===== config.mk =====
export PLATFORM = asap7
export DESIGN_NAME = cmd_frame_parser
export DESIGN_NICKNAME = d
export VERILOG_FILES = /design/src/rtl/cmd_frame_parser.sv
export SDC_FILE = /design/constraint.sdc
export NUM_CORES = 1
export LEC_CHECK = 0
export BUFFER_PORTS_ARGS = -buffer_cell BUFx4_ASAP7_75t_R
export CAP_MARGIN = 20
export CORE_MARGIN = 0.5
export CORE_UTILIZATION = 54
export CORNER = TC
export CTS_BUF_LIST = BUFx8_ASAP7_75t_R
export DETAILED_ROUTE_END_ITERATION = 8
export GPL_ROUTABILITY_DRIVEN = 0
export PLACE_DENSITY = 0.82
export REMOVE_ABC_BUFFERS = 1
export SLEW_MARGIN = 20
export SYNTH_ARGS = -nofsm -noshare
export SYNTH_HDL_FRONTEND = slang
export SYNTH_SLANG_ARGS = --single-unit

===== constraint.sdc =====
# times in ps, capacitances in fF
create_clock -name clk -period 580 [get_ports clk]
set_clock_uncertainty 5 [all_clocks]
set_input_delay 145 -clock clk [delete_from_list [all_inputs] [get_ports clk]]
set_output_delay 145 -clock clk [all_outputs]
set_load 3 [all_outputs]

===== src/rtl/cmd_frame_parser.sv =====
// Host control frame parser: hunts 55 AA sync, buffers payload, verifies checksum, replays as register writes.
// Latency: frame_ok and the first register write appear the cycle after the checksum byte; one write per cycle.
// Backpressure: none; input is strobe-only, and bytes arriving during replay are discarded and flagged on drop.
module cmd_frame_parser #(
    parameter int MAXLEN = 16,
    parameter int TOW    = 10
) (
    input  logic        clk,
    input  logic        rst,
    input  logic [7:0]  in_dat,
    input  logic        in_vd,
    output logic        reg_we,
    output logic [7:0]  reg_addr,
    output logic [7:0]  reg_dat,
    output logic        frame_ok,
    output logic        frame_err,
    output logic        drop,
    output logic [15:0] err_cnt,
    output logic        busy
);

    // Buffer index width; a one-entry buffer still needs a one-bit index.
    localparam int IW = (MAXLEN > 1) ? $clog2(MAXLEN) : 1;
    localparam logic [7:0] MAXLEN_B = 8'(MAXLEN);
    // The idle counter fires when it is about to reach (2^TOW)-1.
    localparam logic [TOW-1:0] IDLE_LAST = {{(TOW-1){1'b1}}, 1'b0};

    typedef enum logic [2:0] {
        S_HUNT0,
        S_HUNT1,
        S_ADDR,
        S_LEN,
        S_PAYLOAD,
        S_CSUM,
        S_REPLAY
    } state_t;

    state_t         r_state;
    state_t         w_state_nxt;

    logic [7:0]     r_base;
    logic [7:0]     r_len;
    logic [7:0]     r_idx;
    logic [7:0]     r_sum;
    logic [TOW-1:0] r_idle;
    logic [7:0]     r_buf [0:MAXLEN-1];

    logic           r_we;
    logic [7:0]     r_addr;
    logic [7:0]     r_dat;
    logic           r_ok;
    logic           r_err;
    logic           r_drop;
    logic [15:0]    r_err_cnt;

    logic           w_ok_nxt;
    logic           w_err_nxt;
    logic           w_active;
    logic           w_timeout;
    logic           w_len_bad;
    logic [7:0]     w_sum_in;
    logic           w_csum_good;
    logic           w_pay_last;
    logic           w_rep_done;
    logic           w_start_rep;
    logic           w_rep_step;
    logic [IW-1:0]  w_idx_lo;

    // Per-byte decode terms shared by the FSM and the datapath.
    assign w_active    = (r_state == S_ADDR) || (r_state == S_LEN) ||
                         (r_state == S_PAYLOAD) || (r_state == S_CSUM);
    assign w_timeout   = w_active && !in_vd && (r_idle == IDLE_LAST);
    assign w_len_bad   = (in_dat == 8'd0) || (in_dat > MAXLEN_B);
    assign w_sum_in    = r_sum + in_dat;
    assign w_csum_good = (w_sum_in == 8'd0);
    assign w_pay_last  = (r_idx == (r_len - 8'd1));
    assign w_rep_done  = (r_idx == r_len);
    assign w_idx_lo    = r_idx[IW-1:0];
    assign w_start_rep = (r_state == S_CSUM) && in_vd && w_csum_good;
    assign w_rep_step  = (r_state == S_REPLAY) && !w_rep_done;

    // State register; reset aborts any frame or replay in progress.
    always_ff @(posedge clk or posedge rst) begin
        if (rst) begin
            r_state <= S_HUNT0;
        end else begin
            r_state <= w_state_nxt;
        end
    end

    // Next-state and frame verdict decode.
    always_comb begin
        w_state_nxt = r_state;
        w_ok_nxt    = 1'b0;
        w_err_nxt   = 1'b0;
        case (r_state)
            S_HUNT0: begin
                if (in_vd && (in_dat == 8'h55)) begin
                    w_state_nxt = S_HUNT1;
                end
            end
            S_HUNT1: begin
                if (in_vd) begin
                    if (in_dat == 8'hAA) begin
                        w_state_nxt = S_ADDR;
                    end else if (in_dat == 8'h55) begin
                        w_state_nxt = S_HUNT1;
                    end else begin
                        w_state_nxt = S_HUNT0;
                    end
                end
            end
            S_ADDR: begin
                if (in_vd) begin
                    w_state_nxt = S_LEN;
                end else if (w_timeout) begin
                    w_state_nxt = S_HUNT0;
                    w_err_nxt   = 1'b1;
                end
            end
            S_LEN: begin
                if (in_vd) begin
                    if (w_len_bad) begin
                        w_state_nxt = S_HUNT0;
                        w_err_nxt   = 1'b1;
                    end else begin
                        w_state_nxt = S_PAYLOAD;
                    end
                end else if (w_timeout) begin
                    w_state_nxt = S_HUNT0;
                    w_err_nxt   = 1'b1;
                end
            end
            S_PAYLOAD: begin
                if (in_vd) begin
                    if (w_pay_last) begin
                        w_state_nxt = S_CSUM;
                    end
                end else if (w_timeout) begin
                    w_state_nxt = S_HUNT0;
                    w_err_nxt   = 1'b1;
                end
            end
            S_CSUM: begin
                if (in_vd) begin
                    if (w_csum_good) begin
                        w_state_nxt = S_REPLAY;
                        w_ok_nxt    = 1'b1;
                    end else begin
                        w_state_nxt = S_HUNT0;
                        w_err_nxt   = 1'b1;
                    end
                end else if (w_timeout) begin
                    w_state_nxt = S_HUNT0;
                    w_err_nxt   = 1'b1;
                end
            end
            S_REPLAY: begin
                if (w_rep_done) begin
                    w_state_nxt = S_HUNT0;
                end
            end
            default: begin
                w_state_nxt = S_HUNT0;
            end
        endcase
    end

    // Inter-byte idle counter: runs only while inside a frame body, cleared by any byte.
    always_ff @(posedge clk or posedge rst) begin
        if (rst) begin
            r_idle <= '0;
        end else if (w_active && !in_vd && !w_timeout) begin
            r_idle <= r_idle + 1'b1;
        end else begin
            r_idle <= '0;
        end
    end

    // Frame header capture and running checksum.
    always_ff @(posedge clk or posedge rst) begin
        if (rst) begin
            r_base <= '0;
            r_len  <= '0;
            r_sum  <= '0;
        end else if (in_vd) begin
            if (r_state == S_ADDR) begin
                r_base <= in_dat;
                r_sum  <= in_dat;
            end else if (r_state == S_LEN) begin
                r_sum <= w_sum_in;
                if (!w_len_bad) begin
                    r_len <= in_dat;
                end
            end else if (r_state == S_PAYLOAD) begin
                r_sum <= w_sum_in;
            end
        end
    end

    // Shared index: payload write pointer while filling, replay read pointer while writing out.
    always_ff @(posedge clk or posedge rst) begin
        if (rst) begin
            r_idx <= '0;
        end else if ((r_state == S_LEN) && in_vd) begin
            r_idx <= '0;
        end else if ((r_state == S_PAYLOAD) && in_vd) begin
            r_idx <= r_idx + 8'd1;
        end else if (w_start_rep) begin
            r_idx <= 8'd1;
        end else if (w_rep_step) begin
            r_idx <= r_idx + 8'd1;
        end
    end

    // Payload buffer: written only while filling, read only while replaying.
    always_ff @(posedge clk) begin
        if ((r_state == S_PAYLOAD) && in_vd) begin
            r_buf[w_idx_lo] <= in_dat;
        end
    end

    // Register write port; element 0 goes out with frame_ok, the rest follow one per cycle.
    always_ff @(posedge clk or posedge rst) begin
        if (rst) begin
            r_we   <= 1'b0;
            r_addr <= '0;
            r_dat  <= '0;
        end else if (w_start_rep) begin
            r_we   <= 1'b1;
            r_addr <= r_base;
            r_dat  <= r_buf[0];
        end else if (w_rep_step) begin
            r_we   <= 1'b1;
            r_addr <= r_base + r_idx;
            r_dat  <= r_buf[w_idx_lo];
        end else begin
            r_we   <= 1'b0;
        end
    end

    // Status pulses and saturating error counter.
    always_ff @(posedge clk or posedge rst) begin
        if (rst) begin
            r_ok      <= 1'b0;
            r_err     <= 1'b0;
            r_drop    <= 1'b0;
            r_err_cnt <= '0;
        end else begin
            r_ok   <= w_ok_nxt;
            r_err  <= w_err_nxt;
            r_drop <= (r_state == S_REPLAY) && in_vd;
            if (w_err_nxt && (r_err_cnt != 16'hFFFF)) begin
                r_err_cnt <= r_err_cnt + 16'd1;
            end
        end
    end

    assign reg_we    = r_we;
    assign reg_addr  = r_addr;
    assign reg_dat   = r_dat;
    assign frame_ok  = r_ok;
    assign frame_err = r_err;
    assign drop      = r_drop;
    assign err_cnt   = r_err_cnt;
    assign busy      = (r_state != S_HUNT0);

endmodule


==> impl_summary.txt, run 1 <==
----------------------------------------------------
[Clocking]
  Clock tree from TritonCTS ... built
  Count of clock tree sinks ... 209
  Buffer type at the clock tree root ... BUFx8
  Clock edge transition at the registers on the reported setup and hold paths ... 15 ps
  Number of buffers added by the clock tree synthesis step ... 26
  Clock Path Buffers ... 3
  CTS hold repair buffers ... 0
  CTS H-tree depth ... 1
  Post-CTS setup buffers ... 0
  Number of gates resized after cts ... 0
  Latest clock arrival within the worst-skew pair ... 83 ps

[Logic synthesis]
  Mapped Cells ... around 1,200
  Sequential fraction of the synthesis area ... 42.15%
  Unique cell type count in the Yosys netlist ... 41
  Yosys synthesis warning count ... 1
  Share of the synthesized area in the top cell type ... 23.13%
  Syn_area_per_cell ... about 0.13 um2
  Top cells by count, synth ... INVx1 (158), AO21x1 (141), DFFHQNx1 (128)
  Most common cell in the synthesized netlist ... INVx1
  Most frequently used flop master after synthesis ... DFFHQNx1
  Post-synth design cell area ... 161.4 um2
  Leading area contributor after synthesis ... DFFHQNx1
  Cell types with the largest area share after synthesis ... DFFHQNx1 (23%), DFFASRHQNx1 (19%), AO21x1 (7.6%)
  Number of storage elements in the synthesis netlist ... 209
  Synth async-reset ratio ... 38.76%

[Global route]
  Wire length of the first global-routing pass ... a little over 5000 um
  Total overflow reported by the global router ... 0
  Largest net degree at the start of global routing ... 98
  Total routing usage reported by global routing ... 11.37%
  Vias in the first global route ... 10,040

[Pwr]
  Power consumption ... 2.154 mW
  Lkg Pwr ... 140.8 nW
  Ratio of total power to cell area ... 12,290 mW/mm2
  Worst vdd ir ... 5907 uV

[Place]
  Port buffer count ... 47
  Total placed instance area ... 168.4 um2
  Worst Setup Slack post-DPL ... 26.55 ps
  Post-DP HPWL ... 2125 um

[Drt]
  M2 wire length ... roughly 1100 um
  Wire length on M3 ... 1669 um
  Final routed wire length divided by cell count ... 2.144 um
  Initial drt markers ... 315
  M4 routed wirelength ... 311 um
  Via count ... 11,060
  Total detailed-routing wirelength ... 3166 um
  Count of unresolved DRC violations after routing ... 0
  Remaining antenna violation count after routing ... 0
  Drt pass-1 iters ... 6
  Via-per-instance ratio ... 7.488

[Timing]
  Actual slew at the worst max-slew pin ... 205.7 ps
  Final slew viol count ... 0
  Tmin final ... 472.2 ps
  Unrepaired setup endpoints after global routing ... no
  Final worst slack ... 107.8 ps
  Max-slew headroom ... a little over a third
  Period utilisation layout ... 81.42%
  Max Fclk ... 2118 MHz
  Final-report hold violation count ... 0
  Final setup fails ... 0

[Setup path]
  Crit Path Class ... input port to register
  Cell at the slowest stage of the critical path ... AND4x2
  Ordered cell list for the critical path ... BUFx4 -> INVx1 -> NOR2x1 -> FAx1 -> INVx1 -> MAJx2 -> AOI21x1 -> XOR2x2 -> AND5x1 -> AND4x2 -> OAI21x1 -> BUFx3 -> AND4x1 -> XNOR2x2
  Count of buffer and inverter cells on the critical path ... 4
  Category of the worst setup path capture point ... register
  Most frequent CP cell ... INVx1
  Maximum net fanout on the critical path ... 18
  Delay of the slowest critical-path stage ... 47 ps
  Arrival time of data at the critical path endpoint ... 530 ps
  Required time of the critical path ... 638 ps
  Kind of launch point of the worst setup path ... input port
  Critical path's top delay family ... simple AND/OR/NAND/NOR gates

[Floorplan]
  Initial Util ... 55.08%
  Die Outline Area ... 334.4 um2
  Die Wd ... 18.29 um
  Core area ... slightly below 300 um2
  I/O pins ... 48
  Die Ht ... ~18 um
  Site Rows ... 63

[Min path]
  Class of the most critical hold timing path ... register to register

[Cells and area]
  Area growth syn-to-layout ... 8.628%
  Net count reported at finish ... 1,347
  Diode insertion count for antenna repair ... 0
  Post-route cell area ... 175.3 um2
  Proportion of layout cells with a drive suffix above 1 ... 26.28%

[Run]
  Max-cap violations ... 0

[Run status]
  Run status ... completed

----------------------------------------------------
-- worst reg2reg max path, stage by stage (launching register included) --
cell and delay, ps:
DFFASRHQNx1 104, XNOR2x2 59, AND4x1 22, AOI21x1 13, BUFx3 35, OAI21x1 24, OR2x2 42, OR4x1 53
OR3x1 38, XOR2x2 35, AND2x2 19
-- registers in the layout, summed over array words and instances (netlist names) --
register	flops
r_sum	8
r_len	8
r_base	8
r_idle	10
drop	1
r_state	3
reg_dat	8
reg_addr	8
frame_err	1
reg_we	1
err_cnt	16
r_buf	128
r_idx	8
frame_ok	1
-- final timing paths --
check                           startpoint     endpoint  slack, ps  cells past startpoint
worst max-delay path             in_dat[0]  err_cnt[13]        108                     14
worst min-delay path            err_cnt[5]   err_cnt[5]         58                      1
worst max register to register    r_idx[1]     r_idx[7]        115                     10
worst min register to register  err_cnt[5]   err_cnt[5]         58                      1
max in group asynchronous              rst     r_len[1]        345                      3
min in group asynchronous              rst    frame_err        102                      2
-- power breakdown --
group	internal (mW)	total (mW)	switching, mW
Sequential	0.675	0.813	0.138
Clock	0.213	0.365	0.152
Combinational	0.520	0.977	0.456
-- metrics by stage --
step | utilization (%) | instances | setup TNS [ps] | hold slack, ps
finish | 59.83 | 1477 | 0 | 57.82
floorplan | - | 1235 | -22374 | 52.59
global route | 59.83 | 1477 | 0 | 59.25
detailed placement | 57.49 | 1429 | 0 | 58.03
global placement | 57.49 | 1429 | 0 | 56.69
CTS | 59.83 | 1477 | 0 | 57.73
-- kinds of logic (layout without fill, tap and decap cells) --
logic type / after synthesis / count (layout) / share of synthesized area (%)
other cells: 1 / 81 / 0.02710
compound gates: 347 / 347 / 22.31
buf+inv: 248 / 276 / 8.637
flops: 209 / 209 / 42.15
fa+ha+maj: 13 / 13 / 1.283
simple gates: 378 / 378 / 20.81
xor+xnor: 47 / 47 / 4.779
-- routing by layer --
layer | global-route usage, % | part of all wire, % | vias to the layer above
M5 | 1.793 | 2.2 | 0
M3 | 24.87 | 53 | 656
M7 | 0 | 0 | -
M1 | - | - | 4198
M6 | 0 | 0 | 0
M4 | 1.801 | 9.8 | 73
M2 | 26.62 | 35 | 6133
-- cell usage in the layout (no fill, tap or decap), drive strengths merged, types with 10 or more instances in the layout --
| master | instances |
|---|---|
| OA21 | 86 |
| XNOR2 | 37 |
| OR4 | 11 |
| XOR2 | 10 |
| AND4 | 14 |
| DFFHQN | 128 |
| BUF | 104 |
| INV | 172 |
| NOR2 | 91 |
| DFFASRHQN | 81 |
| AO21 | 141 |
| OR3 | 49 |
| TIEHI | 81 |
| OA211 | 73 |
| AND2 | 33 |
| AND3 | 50 |
| NAND2 | 119 |
-- final cells by class --
| class | count | area, um2 |
|---|---|---|
| clock buffers | 36 | 6.299 |
| fillers | 1473 | 117.7 |
| repair buffers | 68 | 6.751 |
| well taps | 126 | 3.674 |
| multi-input cells | 785 | 79.37 |
| clock inverters | 12 | 0.5686 |
| inverters | 160 | 7.071 |
| flip-flops and latches | 209 | 68.03 |
| tie cells | 81 | 3.543 |
No activity file was read; power rests on OpenSTA's default activity.
==> run 2: changes to the inputs <==
- PLACE_DENSITY: 0.82 -> 0.85
- clock period: 580 -> 410 ps (I/O delays scaled with it)
==> impl_summary.txt, run 2 (same netlist as run 1, synthesis figures left out) <==
----------------------------------------------------
[Run status]
  Run status ... complete, but fails checks (was completed)
  Violations in the final reports ... setup timing

[Setup path]
  Flop2flop setup slack ... -10 ps (was 115 ps)
  Capturing point of the worst reg2reg path ... err_cnt[9] (was r_idx[7])
  Arrival time of data at the critical path endpoint ... 479 ps (was 530 ps)
  FF-to-FF Start ... r_sum[0] (was r_idx[1])
  Most frequent CP cell ... XNOR2x2 (was INVx1)
  R2R depth ... 12 (was 10)
  Crit Path Class ... register to register (was input port to register)
  Critical path's top delay family ... simple AND/OR/NAND/NOR gates (unchanged)
  Kind of launch point of the worst setup path ... register (was input port)
  Ordered cell list for the critical path ... NOR2x1 -> FAx1 -> INVx1 -> MAJx2 -> AO221x1 -> AND2x2 -> XNOR2x2 -> AND4x2 -> OAI21x1 -> BUFx6f -> AND4x1 -> XNOR2x2 (was BUFx4 -> INVx1 -> NOR2x1 -> FAx1 -> INVx1 -> MAJx2 -> AOI21x1 -> XOR2x2 -> AND5x1 -> AND4x2 -> OAI21x1 -> BUFx3 -> AND4x1 -> XNOR2x2)
  Delay of the slowest critical-path stage ... 70 ps (was 47 ps)
  Maximum net fanout on the critical path ... 5 (was 18)
  Count of buffer and inverter cells on the critical path ... 2 (was 4)
  Cell at the slowest stage of the critical path ... DFFASRHQNx1 (was AND4x2)
  Category of the worst setup path capture point ... register (unchanged)
  Required time of the critical path ... 469 ps (was 638 ps)

[Pwr]
  Worst vdd ir ... 8089 uV (was 5907 uV)
  Lkg Pwr ... 149.4 nW (was 140.8 nW)
  Ratio of total power to cell area ... 17,220 mW/mm2 (was 12,290 mW/mm2)
  Power consumption ... 3.116 mW (was 2.154 mW)

[Clocking]
  Count of clock tree sinks ... 209 (unchanged)
  Clock edge transition at the registers on the reported setup and hold paths ... 18 ps (was 15 ps)
  CTS hold repair buffers ... 0 (unchanged)
  Clock Path Buffers ... 3 (unchanged)
  CTS H-tree depth ... 1 (unchanged)
  Clock tree from TritonCTS ... built (unchanged)
  Buffer type at the clock tree root ... BUFx8 (unchanged)
  Latest clock arrival within the worst-skew pair ... 81 ps (was 83 ps)
  Number of buffers added by the clock tree synthesis step ... 25 (was 26)

[Cells and area]
  Final non-filler cell total ... 1,538 (was 1,477)
  Max reg flops ... 128 (unchanged)
  Post-route cell area ... 180.9 um2 (was 175.3 um2)
  Leading cell type in the layout, fill and taps excluded ... INVx1 (unchanged)
  Count of fill cells added during filler insertion ... 1,432 (was 1,473)
  Area growth syn-to-layout ... 12.09% (was 8.628%)
  Net count reported at finish ... 1,410 (was 1,347)
  Commonest non-fill, non-tap cells in the layout ... INVx1 (163), AO21x1 (141), DFFHQNx1 (128) (was INVx1 (167), AO21x1 (141), DFFHQNx1 (128))
  Most flop-heavy register ... r_buf (unchanged)
  Proportion of layout cells with a drive suffix above 1 ... 29.96% (was 26.28%)
  Diode insertion count for antenna repair ... 0 (unchanged)
  Core occupancy in the finished layout ... 61.74% (was 59.83%)

[Drt]
  Initial drt markers ... 307 (was 315)
  Remaining antenna violation count after routing ... 0 (unchanged)
  Count of unresolved DRC violations after routing ... 0 (unchanged)
  Via count ... 11,420 (was 11,060)
  Via-per-instance ratio ... 7.428 (was 7.488)
  M4 routed wirelength ... 377 um (was 311 um)
  M2 wire length ... 1083 um (was 1117 um)
  Drt pass-1 iters ... 4 (was 6)
  Wire length on M3 ... 1695 um (was 1669 um)
  Total detailed-routing wirelength ... 3256 um (was 3166 um)
  Final routed wire length divided by cell count ... 2.117 um (was 2.144 um)

[Floorplan]
  Initial Util ... 55.08% (unchanged)
  Die Outline Area ... 334.4 um2 (unchanged)
  Core area ... 293.0 um2 (unchanged)
  Die Wd ... 18.29 um (unchanged)
  Die Ht ... 18.29 um (unchanged)
  I/O pins ... 48 (unchanged)
  Site Rows ... 63 (unchanged)

[Timing]
  Final-layout setup total negative slack ... -184.9 ps (was 0 ps)
  Max-slew headroom ... 35.92% (was 35.72%)
  Max Fclk ... 2378 MHz
  Final worst slack ... -10.48 ps (was 107.8 ps)
  Final slew viol count ... 0 (unchanged)
  Final-report hold violation count ... 0 (unchanged)
  Period utilisation layout ... 102.6%
  Tmin final ... 420.5 ps
  Actual slew at the worst max-slew pin ... 205.1 ps (was 205.7 ps)
  Unrepaired setup endpoints after global routing ... yes (was no)
  Final setup fails ... 33 (was 0)

[Global route]
  Total overflow reported by the global router ... 0 (unchanged)
  Vias in the first global route ... 10,260 (was 10,040)
  Largest net degree at the start of global routing ... 82 (was 98)
  Total routing usage reported by global routing ... 11.72% (was 11.37%)
  Wire length of the first global-routing pass ... 5183 um (was 5034 um)

[Min path]
  Class of the most critical hold timing path ... input port to asynchronous set/reset pin (was register to register)

[Place]
  Port buffer count ... 47 (unchanged)
  Total placed instance area ... 174.0 um2 (was 168.4 um2)
  Number of instances in the placed design ... 1,489 (was 1,429)
  Post-DP HPWL ... 2233 um (was 2125 um)

[Run]
  Max-cap violations ... 0 (unchanged)

----------------------------------------------------
## run 2: final cells by class
type	instances	area, um2	share of cell area [%]
Sequential cell	209	68.03	37.61
Timing Repair Buffer	132	12.74	7.044
Inverter	160	7.086	3.917
Tie cell	81	3.543	1.959
Multi-Input combinational cell	785	79.62	44.02
Clock buffer	31	5.424	2.998
Tap cell	126	3.674	2.031
Clock inverter	14	0.7727	0.4272
## run 2: report_power, final
| part | total (mW) | leakage (nW) | internal (mW) | switching [mW] |
|---|---|---|---|---|
| registers | 1.12 | 41.9 | 0.954 | 0.164 |
| logic | 1.51 | 99.4 | 0.807 | 0.707 |
| clock network | 0.483 | 8.04 | 0.263 | 0.220 |
| total | 3.12 | 149 | 2.02 | 1.09 |
## run 2: how the worst max path moves through the flow
| stage | to | cells after the start | slack, ps | from |
|---|---|---|---|---|
| after detailed placement | frame_ok | 13 | -85 | in_dat[0] |
| after global routing | err_cnt[9] | 12 | -16 | r_sum[0] |
| after global placement | frame_ok | 13 | -78 | in_dat[0] |
| after CTS | err_cnt[9] | 12 | -4 | r_sum[0] |
| after floorplan | r_idx[7] | 9 | -473 | r_idx[1] |
| final | err_cnt[9] | 12 | -10 | r_sum[0] |
## run 2: worst register-to-register path, stage by stage (launching register included)
cell	delay (ps)
DFFASRHQNx1	70
NOR2x1	23
FAx1	30
INVx1	19
MAJx2	32
AO221x1	31
AND2x2	21
XNOR2x2	29
AND4x2	43
OAI21x1	23
BUFx6f	27
AND4x1	19
XNOR2x2	29
## run 2: per-layer routing
| layer | track usage [%] | vias to the layer above | share of wire (%) |
|---|---|---|---|
| M4 | 1.894 | 89 | 12 |
| M2 | 27.08 | 6256 | 33 |
| M5 | 2.545 | 2 | 3.0 |
| M6 | 0 | 2 | 0 |
| M1 | - | 4324 | - |
| M7 | 0 | - | 0.031 |
| M3 | 25.41 | 751 | 52 |
## run 2: per-stage QoR
| stage | hold WS (ps) | setup WS, ps |
|---|---|---|
| 2_1_floorplan | 52.59 | -473.5 |
| 3_3_place_gp | 56.79 | -77.87 |
| 3_5_place_dp | 57.64 | -85.35 |
| 4_1_cts | 53.51 | -4.066 |
| 5_1_grt | 45.01 | -15.79 |
| 6_report | 45.14 | -10.48 |
## run 2: repair_timing
| item | in CTS | in global routing |
|---|---|---|
| pin swaps | 11 | 8 |
| setup endpoints to repair | 35 | 37 |
| cloned | 2 | 0 |
| setup buffers | 2 | 0 |
| resized for setup | 4 | 2 |
==> run 3: changes to the inputs <==
- RECOVER_POWER: default -> 100
==> impl_summary.txt, run 3 (same netlist as run 1, synthesis figures left out) <==
----------------------------------------------------
[Cells and area]
  Max reg flops ... 128 (unchanged)
  Diode insertion count for antenna repair ... 0 (unchanged)
  Commonest non-fill, non-tap cells in the layout ... INVx1 (164), AO21x1 (141), DFFHQNx1 (128) (was INVx1 (163), AO21x1 (141), DFFHQNx1 (128))
  Net count reported at finish ... 1,410 (unchanged)
  Most flop-heavy register ... r_buf (unchanged)
  Area growth syn-to-layout ... 11.83% (was 12.09%)
  Final non-filler cell total ... 1,538 (unchanged)
  Leading cell type in the layout, fill and taps excluded ... INVx1 (unchanged)
  Proportion of layout cells with a drive suffix above 1 ... 29.89% (was 29.96%)

[Drt]
  Final routed wire length divided by cell count ... 2.120 um (was 2.117 um)
  Via-per-instance ratio ... 7.463 (was 7.428)
  Total detailed-routing wirelength ... 3260 um (was 3256 um)
  Drt pass-1 iters ... 4 (unchanged)
  Count of unresolved DRC violations after routing ... 0 (unchanged)
  Remaining antenna violation count after routing ... 0 (unchanged)
  Initial drt markers ... 290 (was 307)
  Via count ... 11,480 (was 11,420)

[Floorplan]
  Die Wd ... 18.29 um (unchanged)
  Core area ... 293.0 um2 (unchanged)
  Die Ht ... 18.29 um (unchanged)
  I/O pins ... 48 (unchanged)
  Site Rows ... 63 (unchanged)
  Initial Util ... 55.08% (unchanged)
  Die Outline Area ... 334.4 um2 (unchanged)

[Run status]
  Run status ... complete, but fails checks (unchanged)
  Violations in the final reports ... slew limit, setup timing (was setup timing)

[Setup path]
  R2R depth ... 7 (was 12)
  Ordered cell list for the critical path ... BUFx10 -> BUFx6f -> OA211x2 -> OR3x1 -> AND3x1 -> OA21x2 -> AO221x1 (was NOR2x1 -> FAx1 -> INVx1 -> MAJx2 -> AO221x1 -> AND2x2 -> XNOR2x2 -> AND4x2 -> OAI21x1 -> BUFx6f -> AND4x1 -> XNOR2x2)
  FF-to-FF Start ... r_idx[1] (was r_sum[0])
  Crit Path Class ... register to register (unchanged)
  Maximum net fanout on the critical path ... 75 (was 5)
  Flop2flop setup slack ... -10 ps (about the same)
  Capturing point of the worst reg2reg path ... reg_dat[0] (was err_cnt[9])
  Category of the worst setup path capture point ... register (unchanged)
  Delay of the slowest critical-path stage ... 69 ps (was 70 ps)
  Arrival time of data at the critical path endpoint ... 490 ps (was 479 ps)
  Required time of the critical path ... 480 ps (was 469 ps)
  Kind of launch point of the worst setup path ... register (unchanged)
  Cell at the slowest stage of the critical path ... OA211x2 (was DFFASRHQNx1)

[Place]
  Post-DP HPWL ... 2233 um (unchanged)
  Number of instances in the placed design ... 1,489 (unchanged)
  Port buffer count ... 47 (unchanged)
  Worst Setup Slack post-DPL ... -85.35 ps (unchanged)

[Timing]
  Unrepaired setup endpoints after global routing ... yes (unchanged)
  Final setup fails ... 33 (unchanged)
  Final-report hold violation count ... 0 (unchanged)
  Max-slew headroom ... -25.34% (was 35.92%)
  Actual slew at the worst max-slew pin ... 401.1 ps (was 205.1 ps)
  Max Fclk ... 2380 MHz (was 2378 MHz)
  Worst Hold Margin ... 57.28 ps (was 45.14 ps)
  Tmin final ... 420.2 ps (was 420.5 ps)
  Final worst slack ... -10.16 ps (was -10.48 ps)
  Period utilisation layout ... 102.5% (was 102.6%)
  Final slew viol count ... 82 (was 0)

[Min path]
  Endpoint, Worst Hold ... drop
  Class of the most critical hold timing path ... input port to register (was input port to asynchronous set/reset pin)
  Hold path startpoint ... in_vd
  Worst hold stages ... 2

[Pwr]
  Sw power ... 1.091 mW (about the same)
  Lkg Pwr ... 148.1 nW (was 149.4 nW)
  Sequential group share of total power ... 36.0% (was 35.9%)
  Ratio of total power to cell area ... 17,230 mW/mm2 (was 17,220 mW/mm2)
  Worst vdd ir ... 8087 uV (was 8089 uV)
  Comb power frac ... 48.5% (was 48.6%)
  Clock network power share ... 15.5% (about the same)
  Internal Power ... 2.019 mW (was 2.025 mW)
  Sw Ratio ... 35.07% (was 35.02%)

[Clocking]
  CTS H-tree depth ... 1 (unchanged)
  Count of clock tree sinks ... 209 (unchanged)
  Clock Path Buffers ... 3 (unchanged)
  Latest clock arrival within the worst-skew pair ... 81 ps (about the same)
  Clock edge transition at the registers on the reported setup and hold paths ... 16 ps (was 18 ps)
  Number of buffers added by the clock tree synthesis step ... 25 (unchanged)
  Clock tree from TritonCTS ... built (unchanged)
  Buffer type at the clock tree root ... BUFx8 (unchanged)

[Global route]
  Vias in the first global route ... 10,260 (unchanged)
  Total overflow reported by the global router ... 0 (unchanged)
  Largest net degree at the start of global routing ... 82 (unchanged)
  Total routing usage reported by global routing ... 11.72% (unchanged)
  Wire length of the first global-routing pass ... 5183 um (unchanged)

[Run]
  Max-cap violations ... 0 (unchanged)

----------------------------------------------------
[run 3: changes by cell type in the layout (fill, tap and decap cells not counted)]
cell and delta:
BUFx2 +20, INVx1 +1, INVx2 -1, BUFx3 -18, BUFx6f -2
[run 3: area by class of cell]
cell class	count	area (um2)
tie	81	3.543
inverter	160	7.071
clock buffer	31	5.424
tap	126	3.674
clock inverter	14	0.7727
multi-input combinational	785	79.62
fill	1445	112.5
sequential	209	68.03
timing repair buffer	132	12.33
[run 3: power by group through the flow]
stage | clock [mW] | sequential [mW] | combinational [mW]
5_1_grt | 0.504 | 1.13 | 1.57
4_1_cts | 0.483 | 1.12 | 1.51
2_1_floorplan | 0 | 1.21 | 1.13
3_5_place_dp | 0 | 1.14 | 1.49
6_report | 0.483 | 1.12 | 1.51
3_3_place_gp | 0 | 1.13 | 1.47
[run 3: critical path: cells and delay by family, from the launching register on]
family	cells	cell delay, ps
DFF	1	69
AOI/OAI and AO/OA	3	127
and+or+nand+nor	2	52
buffers and inverters	2	88
[run 3: worst max path at each step]
stage | from | to | slack (ps) | cells past startpoint
2_1_floorplan | r_idx[1] | r_idx[7] | -473 | 9
3_3_place_gp | in_dat[0] | frame_ok | -78 | 13
3_5_place_dp | in_dat[0] | frame_ok | -85 | 13
4_1_cts | r_sum[0] | err_cnt[9] | -4 | 12
5_1_grt | r_sum[0] | err_cnt[9] | -16 | 12
6_report | r_idx[1] | reg_dat[0] | -10 | 7
[run 3: per-stage QoR]
step	TNS [ps]	total power, mW	cell area, um2	utilization [%]
final	-187.8	3.110	180.5	61.59
after global routing	-350.0	3.205	180.5	61.59
after CTS	-15.21	3.108	180.8	61.71
after detailed placement	-3180	2.626	174.0	59.40
after global placement	-2843	2.604	174.0	59.40
after floorplan	-50160	2.339	158.0	-
[run 3: repair_timing]
action                     4_1_cts  5_1_grt
hold buffers                     0        0
resized for setup                4        2
setup endpoints to repair       35       37
setup buffers                    2        0
cloned                           2        0
pin swaps                       11        8
[run 3: layer usage]
layer  routed length [um]  part of all wire, %  GRT usage, %  vias up
M6                      0                    0             0        2
M4                    381                   12         1.894       91
M1                      -                    -             -     4323
M7                      1                0.031             0        -
M2                   1087                   33         27.08     6277
M3                   1689                   52         25.41      783
M5                    100                  3.1         2.545        2
